--- config.mk ---
export PLATFORM = asap7
export DESIGN_NAME = rns_rev_seq_33_32_31
export DESIGN_NICKNAME = d
export VERILOG_FILES = /design/src/rtl/rns_33_32_31_pkg.sv /design/src/rtl/add_mod_1023.sv /design/src/rtl/rns_rev_seq_33_32_31.sv
export SDC_FILE = /design/constraint.sdc
export NUM_CORES = 1
export LEC_CHECK = 0
export ABC_AREA = 1
export BUFFER_PORTS_ARGS = -buffer_cell BUFx2_ASAP7_75t_R
export CORE_MARGIN = 1
export CORE_UTILIZATION = 30
export CORNER = TC
export DETAILED_ROUTE_END_ITERATION = 6
export PLACE_DENSITY = 0.57
export SYNTH_ARGS = -nofsm -noshare
export SYNTH_HDL_FRONTEND = slang
export SYNTH_SLANG_ARGS = --single-unit
--- constraint.sdc ---
# times in ps, capacitances in fF
create_clock -name clk -period 860 [get_ports clk]
set_clock_uncertainty 15 [all_clocks]
set_input_delay 0 -clock clk [delete_from_list [all_inputs] [get_ports clk]]
set_output_delay 0 -clock clk [all_outputs]
set_load 5 [all_outputs]
--- src/rtl/rns_33_32_31_pkg.sv ---
// Shared constants and FSM state type for the {33, 32, 31} RNS reverse converter.
package rns_33_32_31_pkg;

    localparam int unsigned M1   = 33;
    localparam int unsigned M2   = 32;
    localparam int unsigned M3   = 31;
    localparam int unsigned M    = 32736;

    localparam int unsigned W1   = 6;
    localparam int unsigned W2   = 5;
    localparam int unsigned W3   = 5;
    localparam int unsigned WACC = 10;
    localparam int unsigned WOUT = 15;

    typedef enum logic [2:0] {
        IDLE,
        ADD1,
        SUB,
        ADD2,
        DONE
    } state_t;

endpackage

--- src/rtl/add_mod_1023.sv ---
// Combinational end-around-carry adder modulo 1023; a sum of exactly 1023 folds to 0.
module add_mod_1023
    import rns_33_32_31_pkg::*;
(
    input  logic [WACC-1:0] p,
    input  logic [WACC-1:0] q,
    output logic [WACC-1:0] sum_c
);

    logic [WACC:0] s;
    logic [WACC:0] s1;

    assign s     = {1'b0, p} + {1'b0, q};
    assign s1    = s + (WACC+1)'(1);
    assign sum_c = s1[WACC] ? s1[WACC-1:0] : s[WACC-1:0];

endmodule

--- src/rtl/rns_rev_seq_33_32_31.sv ---
// Sequential RNS {33,32,31} -> binary converter with valid/ready on both sides.
// Optional residue range check is built when RNS_REV_RANGE_CHK_EN is defined.
module rns_rev_seq_33_32_31
    import rns_33_32_31_pkg::*;
#(
    parameter int unsigned TAG_W = 4
)
(
    input  logic             clk,
    input  logic             rst,
    input  logic             in_valid,
    output logic             in_ready,
    input  logic [W1-1:0]    x1,
    input  logic [W2-1:0]    x2,
    input  logic [W3-1:0]    x3,
    input  logic [TAG_W-1:0] in_tag,
    output logic             out_valid,
    input  logic             out_ready,
    output logic [WOUT-1:0]  out,
    output logic [TAG_W-1:0] out_tag,
    output logic             out_err
);

    state_t            state;
    state_t            state_next;
    logic [W1-1:0]     r1;
    logic [W2-1:0]     r2;
    logic [W3-1:0]     r3;
    logic [TAG_W-1:0]  tag_q;
    logic [WACC-1:0]   acc;
    logic [WACC-1:0]   tmp;
    logic              bx;
    logic [WACC-1:0]   a1;
    logic [WACC-1:0]   a2;
    logic [WACC-1:0]   a3;
    logic [WACC-1:0]   d;
    logic [WACC-1:0]   add_p;
    logic [WACC-1:0]   add_q;
    logic [WACC-1:0]   add_sum;

    // Multiplicative-inverse coefficients expressed as rotations of the residues
    assign bx = r1[5] ^ r1[0];
    assign a1 = {bx, r1[4:1], bx, r1[4:1]};
    assign a2 = {~r2, 5'b11111};
    assign a3 = {r3[0], r3[4:1], r3[0], r3[4:1]};
    assign d  = a1 - WACC'(r1);

    add_mod_1023 u_add (
        .p     (add_p),
        .q     (add_q),
        .sum_c (add_sum)
    );

    always_ff @(posedge clk) begin
        if (rst) state <= IDLE;
        else     state <= state_next;
    end

    // Next state and shared-adder operand selection
    always_comb begin
        state_next = state;
        add_p      = a2;
        add_q      = a3;
        case (state)
            IDLE: if (in_valid) state_next = ADD1;
            ADD1: state_next = SUB;
            SUB:  state_next = ADD2;
            ADD2: begin
                add_p      = acc;
                add_q      = tmp;
                state_next = DONE;
            end
            DONE: if (out_ready) state_next = IDLE;
            default: state_next = IDLE;
        endcase
    end

`ifdef RNS_REV_RANGE_CHK_EN
    logic err_q;
`else
    assign out_err = 1'b0;
`endif

    always_ff @(posedge clk) begin
        if (rst) begin
            r1        <= '0;
            r2        <= '0;
            r3        <= '0;
            tag_q     <= '0;
            acc       <= '0;
            tmp       <= '0;
            out       <= '0;
            out_tag   <= '0;
            in_ready  <= 1'b1;
            out_valid <= 1'b0;
`ifdef RNS_REV_RANGE_CHK_EN
            err_q     <= 1'b0;
            out_err   <= 1'b0;
`endif
        end else begin
            in_ready  <= (state_next == IDLE);
            out_valid <= (state_next == DONE);
            case (state)
                IDLE: if (in_valid) begin
                    r1    <= x1;
                    r2    <= x2;
                    r3    <= x3;
                    tag_q <= in_tag;
`ifdef RNS_REV_RANGE_CHK_EN
                    err_q <= (x1 > W1'(M1 - 1)) | (x3 == W3'(M3));
`endif
                end
                ADD1: acc <= add_sum;
                SUB:  tmp <= d;
                ADD2: begin
                    out     <= {add_sum, r2};
                    out_tag <= tag_q;
`ifdef RNS_REV_RANGE_CHK_EN
                    out_err <= err_q;
`endif
                end
                default: ;
            endcase
        end
    end

endmodule
==> implementation parameters, run 1 <==
Parameter                              Value

Routing
  DR pass1 iterations    2
  M2 routed wirelength after detailed routing    481 um
  M3 wire len    660 um
  Vias per inst    6.03
  Final routed DRC violation total    0
  M4 Routed Length    42 um
  Drt first-iter violations    34
  Post-DR wirelength/cell    1.66 um
  Remaining antenna violation count after routing    0
  Detailed-route wire length    1230 um
  Routed vias    4467

Place
  Routability cong.    0.536
  Placed cells    640
  Port Buffer Count    44
  Sum of net half-perimeters after detailed placement    940 um

STA
  Tmin final    613 ps
  Final Hold Vio Count    0
  Transition at the pin with the smallest max-transition slack    246 ps
  Slew margin rel.    23.1%
  Unrepaired setup endpoints after global routing    false
  Max Transition Viols Final    0
  Max Clock Freq    1630 MHz
  Post-route setup TNS    0 ps
  Final clock period utilization by the worst path    71.3%
  Endpoints failing setup    0

Global route
  Global Route Usage Sum    5.91%
  Wire length of the first global-routing pass    2060 um
  Number of global-route vias before repair    4553
  Largest net degree at the start of global routing    37
  Total grt overflow    0

Final layout
  FILL cells    1012
  Multi-input gate area in the final layout    39.0 um^2
  Synth-to-Final Area Change    20.1%
  Number of antenna cells inserted    0
  Final nets    654
  Non-Filler Instances    741
  Register cell area after layout    18.4 um^2
  Share of final-layout standard cells stronger than drive strength 1    45.2%

Logic synthesis
  Largest cells by area after synthesis    DFFHQNx1, OA21x2, AOI21x1, OAI21x1, NAND2x1
  Instance count of the mapped netlist    512
  Leading area contributor after synthesis    DFFHQNx1
  Proportion of synthesized chip area in sequential cells    29.1%
  Number of nets in the synthesized netlist    536
  Most used flip-flop cell after synthesis    DFFHQNx1
  Share of synthesized flip-flops with an asynchronous set or reset    0%
  Post-synth top cells    INVx1, OA21x2, DFFHQNx1, NAND2x1, AOI21x1
  Most repeated cell in the gate-level netlist after synthesis    INVx1
  Synth Warn #    1
  Fraction of post-synthesis cell area in the top cell type by area    29.1%
  Total of flip-flops plus latches after synthesis    63
  Synthesized area per cell    0.123 um^2
  Post-synth cell types    31
  Post-synthesis cell area    63.2 um^2

CTS
  Clock transition at the registers of the reported paths    22 ps
  Num CTS Buffers    9
  Clock insertion delay at the later pin of the skew report    63 ps
  Clock tree from TritonCTS    done
  CTS root buf    BUFx4
  Count of clock tree sinks    63
  H-tree levels    3
  Number of buffers inserted by post-CTS setup repair    0
  Maximum number of buffers from clock root to sink    2

Floorplanning
  Vertical extent of the die    16.5 um
  Full die area    273 um^2
  Horizontal die dimension    16.5 um
  # IOs    46
  Effective utilization at floorplan    30.5%
  Core region area    207 um^2
  Number of placement rows    53

Setup path
  Critical path required time    901 ps
  Slowest Stage Delay on Critical Path    118 ps
  Logic depth of the worst setup path including buffers    15
  Cell Chain, Critical Path    NOR3x2, NAND2x1, INVx1, OAI21x1, NOR2x1, OAI21x1, AOI21x1, NAND2x2, NOR2x2, NAND2x2, NOR2x2, AOI21x1, NAND2x1, NAND2x1, AOI21x1
  Buffers & Inverters on Critical Path    1
  Type of the setup path with the least slack    reg2reg
  Maximum net fanout on the critical path    31
  Startpoint kind of the worst setup timing path    register
  Crit path max-delay cell type    DFFHQNx1
  Data arrival time of the worst path    654 ps
  Element type at the critical path end    register
  Kind of cell adding the most delay to the critical path    simple AND/OR/NAND/NOR gates
  Depth of the worst register-to-register path    15

Min path
  Worst hold path cell count    4
  Hold Path Class    in2reg

Pwr
  Pwr Density    4920 nW/um^2
  Total power of the final layout    373 uW
  Worst IR drop on VDD    1180 uV
  Static Leakage    0.0648 uW

Run status
  Run status    finished, final reports clean

Flow run
  Maximum capacitance violations    0
## per-stage QoR
stage | worst slack [ps] | hold slack (ps) | cell area [um^2] | util, %
after CTS | 247 | 2.11 | 75.9 | 36.7
after floorplan | 401 | -4.16 | 63.2 | -
after global routing | 216 | 3.42 | 75.9 | 36.7
final | 247 | 4.50 | 75.9 | 36.7
after global placement | 265 | 12.4 | 67.4 | 32.5
after detailed placement | 256 | 12.4 | 67.4 | 32.5
## kinds of logic after synthesis
kind of cell | Yosys count | share of synthesized area (%)
adders and majority gates | 1 | 0.208
other | 1 | 0.0692
AOI/OAI and AO/OA | 184 | 31.3
DFF | 63 | 29.1
xor gates and xnor gates | 30 | 7.61
and+or+nand+nor | 131 | 22.6
buffers and inverters | 102 | 9.18
## routing by layer
| layer | global-route usage (%) | part of all wire, % | up-vias |
|---|---|---|---|
| M1 | - | - | 1879 |
| M2 | 12.5 | 39 | 2418 |
| M3 | 12.9 | 54 | 123 |
| M4 | 1.01 | 3.4 | 47 |
| M5 | 2.10 | 3.8 | 0 |
| M6 | 0 | 0 | 0 |
| M7 | 0 | 0 | - |
## path summary, 6_finish.rpt
path / start / to / slack, ps
max reg2reg: state[0] / out[6] / 247
min reg2reg: out[14] / out[14] / 51
min: rst / out[12] / 5
max: state[0] / out[6] / 247
## state kept, by name, summed over array words and instances (netlist names)
register  cells
out          15
acc          10
tmp          10
r1            6
r2            5
r3            5
out_tag       4
tag_q         4
state         3
in_ready      1
## where the power goes
part / internal, uW / switching [uW]
Sequential: 100 / 8.05
Clock: 50.1 / 33.7
Combinational: 76.2 / 105
Total: 227 / 147
## worst min-delay path, stage by stage
cell     delay (ps)
BUFx2            13
BUFx2            47
AO21x1           27
AOI21x1           8
## cell type report
type | count | share of cell area, %
Inverter | 80 | 4.90
Tap cell | 106 | 4.07
Multi-Input combinational cell | 346 | 51.3
Sequential cell | 63 | 24.2
Timing Repair Buffer | 129 | 12.4
Tie cell | 1 | 0.0576
Clock inverter | 2 | 0.230
Clock buffer | 14 | 2.82
## cell usage in the layout (no fill, tap or decap), drive strengths merged
master,n
BUF,143
INV,82
OA21,64
DFFHQN,63
NAND2,53
AOI21,42
NOR2,42
OAI21,39
AO21,33
XOR2,20
AND2,14
NAND3,13
XNOR2,10
AND3,4
OA211,3
AOI211,2
OR3,2
NOR3,2
OR2,1
MAJ,1
AOI221,1
TIELO,1
## repair_timing
| action | CTS | global route |
|---|---|---|
| hold buffers | 85 | 0 |
| resized for setup | 0 | 0 |
| hold endpoints to repair | 48 | 0 |
(Power assumes the default switching activity.)
==> run 2: changes to the inputs <==
- ABC_AREA: 1 -> 0
- PLACE_DENSITY: 0.57 -> 0.59
- clock period: 860 -> 505 ps (I/O delays scaled with it)
==> run 2 against run 1 <==
  * Count of clock-buffer cells in the layout is the same
  * Power increased by 63%
  * Sequential cell count unchanged
  * Highest routed layer unchanged
  * Die area is 0.87% lower
  * Final area down 0.29%
==> implementation parameters, run 2 <==
Parameter                              Value

Run status
  Run status    finished, final reports clean

CTS
  Number of buffers inserted by post-CTS setup repair    0 (unchanged)
  CTS root buf    BUFx4
  Count of clock tree sinks    63 (unchanged)
  Num CTS Buffers    9 (unchanged)
  Maximum number of buffers from clock root to sink    2 (unchanged)
  Clock insertion delay at the later pin of the skew report    65 ps (+2 ps)
  H-tree levels    3 (unchanged)
  Clock transition at the registers of the reported paths    22 ps (about the same)
  Clock tree from TritonCTS    done

Flow run
  Maximum capacitance violations    0 (unchanged)

Routing
  Vias per inst    6.86 (+14%)
  Detailed-route wire length    1370 um (+11%)
  Drt first-iter violations    133 (+290%)
  Final routed DRC violation total    0 (unchanged)
  Remaining antenna violation count after routing    0 (unchanged)
  Post-DR wirelength/cell    1.89 um (+14%)
  Routed vias    4947 (+11%)
  DR pass1 iterations    4 (+2)

Floorplanning
  Vertical extent of the die    16.4 um (-0.44%)
  Full die area    270 um^2 (-0.87%)
  Number of placement rows    53 (unchanged)
  Core region area    206 um^2 (-0.75%)
  Effective utilization at floorplan    30.4% (-0.076 points)
  Horizontal die dimension    16.4 um (-0.44%)
  # IOs    46 (unchanged)

Logic synthesis
  Total of flip-flops plus latches after synthesis    63 (unchanged)
  Number of nets in the synthesized netlist    522 (-2.6%)
  Post-synth cell types    47 (+52%)
  Largest cells by area after synthesis    DFFHQNx1, OA211x2, NAND2x1, AND2x2, XNOR2x2
  Most repeated cell in the gate-level netlist after synthesis    DFFHQNx1
  Post-synth top cells    DFFHQNx1, NAND2x1, OA211x2, INVx1, AND2x2
  Most used flip-flop cell after synthesis    DFFHQNx1
  Fraction of post-synthesis cell area in the top cell type by area    29.4% (+0.29 points)
  Post-synthesis cell area    62.6 um^2 (-0.99%)
  Synth Warn #    1 (unchanged)
  Instance count of the mapped netlist    498 (-2.7%)
  Share of synthesized flip-flops with an asynchronous set or reset    0% (unchanged)
  Leading area contributor after synthesis    DFFHQNx1
  Synthesized area per cell    0.126 um^2 (+1.8%)
  Proportion of synthesized chip area in sequential cells    29.4% (+0.29 points)

Pwr
  Worst IR drop on VDD    2510 uV (+110%)
  Pwr Density    8040 nW/um^2 (+63%)
  Total power of the final layout    608 uW (+63%)
  Static Leakage    0.0675 uW (+4.1%)

Final layout
  Synth-to-Final Area Change    21.0%
  Top Registers    out: 15 flops, acc: 10 flops, tmp: 10 flops
  Most frequent cells in the layout    BUFx2, DFFHQNx1, NAND2x1
  Most common library cell in the layout ignoring fill and taps    BUFx2
  Final nets    634 (-3.1%)
  Top reg by flops    out
  Utilization of the core after routing    36.8% (+0.17 points)
  Share of final-layout standard cells stronger than drive strength 1    49.6% (+4.4 points)
  Number of antenna cells inserted    0 (unchanged)
  Final instance area    75.7 um^2 (-0.29%)
  Number of flip-flops under the largest register name    15 (unchanged)

STA
  Setup slack of the critical path after layout    9.47 ps (-238 ps)
  Max Clock Freq    2020 MHz (+24%)
  Endpoints failing setup    0 (unchanged)
  Transition at the pin with the smallest max-transition slack    271 ps (+24.5 ps)
  Final Hold Vio Count    0 (unchanged)
  Slew margin rel.    15.4% (-7.7 points)
  Post-route setup TNS    0 ps (unchanged)
  Final clock period utilization by the worst path    98.1% (+27 points)
  Unrepaired setup endpoints after global routing    false
  Max Transition Viols Final    0 (unchanged)
  Tmin final    496 ps (-117 ps)

Place
  Pre-CTS setup slack    8.07 ps (-247 ps)
  Sum of net half-perimeters after detailed placement    966 um (+2.8%)
  Port Buffer Count    44 (unchanged)
  Post-DP Area    67.1 um^2 (-0.50%)
  Routability cong.    0.572 (+6.8%)

Global route
  Largest net degree at the start of global routing    44 (+19%)
  Global Route Usage Sum    6.29% (+0.38 points)
  Total grt overflow    0 (unchanged)
  Wire length of the first global-routing pass    2190 um (+6.2%)
  Number of global-route vias before repair    4619 (+1.4%)

Min path
  Hold Path Class    in2reg
  Worst hold path cell count    4 (unchanged)

Setup path
  Critical path required time    549 ps (-351 ps)
  Maximum net fanout on the critical path    23 (-26%)
  Element type at the critical path end    register
  Depth of the worst register-to-register path    10 (-5)
  Startpoint kind of the worst setup timing path    register
  Type of the setup path with the least slack    reg2reg
  Data arrival time of the worst path    540 ps (-114 ps)
[run 2: repair_timing]
action	4_1_cts	5_1_grt
hold buffers	79	1
endpoints found under the setup margin	0	5
hold endpoints to repair	34	1
resized for setup	0	2
[run 2: worst max-delay path, stage by stage, from the launching register on]
cell      delay (ps)
DFFHQNx1          74
INVx4             32
OR5x1             53
OA211x2           50
AO211x2           26
OA21x2            24
XOR2x2            45
AND5x2            46
AOI21x1           38
OR4x1             46
OA211x2           36
[run 2: routing by layer]
| layer | track usage [%] | vias up | wire (um) |
|---|---|---|---|
| M5 | 1.50 | 0 | 31 |
| M6 | 0 | 0 | 0 |
| M4 | 2.16 | 34 | 115 |
| M7 | 0 | - | 0 |
| M2 | 14.8 | 2657 | 568 |
| M1 | - | 1991 | - |
| M3 | 12.3 | 265 | 650 |
[run 2: area by class of cell]
type                            instances  area (um^2)
Clock buffer                           14         2.55
Tie cell                                1       0.0437
Inverter                               44         1.98
Timing Repair Buffer                  135         10.1
Tap cell                              106         3.09
Sequential cell                        63         18.4
Clock inverter                          2        0.219
Multi-Input combinational cell        356         39.3
Fill cell                             972          130
[run 2: kinds of logic after synthesis]
group	share of synthesized area [%]
AO/OA/AOI/OAI	27.7
XOR/XNOR	6.18
adder cells (fa/ha/maj)	0.839
buffers and inverters	7.71
flip-flops	29.4
other	0.0699
AND/OR/NAND/NOR	28.1
[run 2: stage by stage]
step                      std cells  hold WS [ps]
after floorplan                 498          4.40
after global placement          625          20.7
after detailed placement        625          20.9
after CTS                       720         0.475
after global routing            721          8.44
final                           721          7.69
[run 2: final timing paths]
path         startpoint  endpoint  slack, ps
max            state[2]    out[9]          9
min            in_valid  state[0]          8
max reg2reg    state[2]    out[9]          9
min reg2reg     out[14]   out[14]         44
[run 2: report_power, final]
group / switching [uW] / internal [uW] / total (uW)
Sequential: 19.4 / 173 / 192
Clock: 63.2 / 105 / 168
Combinational: 127 / 120 / 247
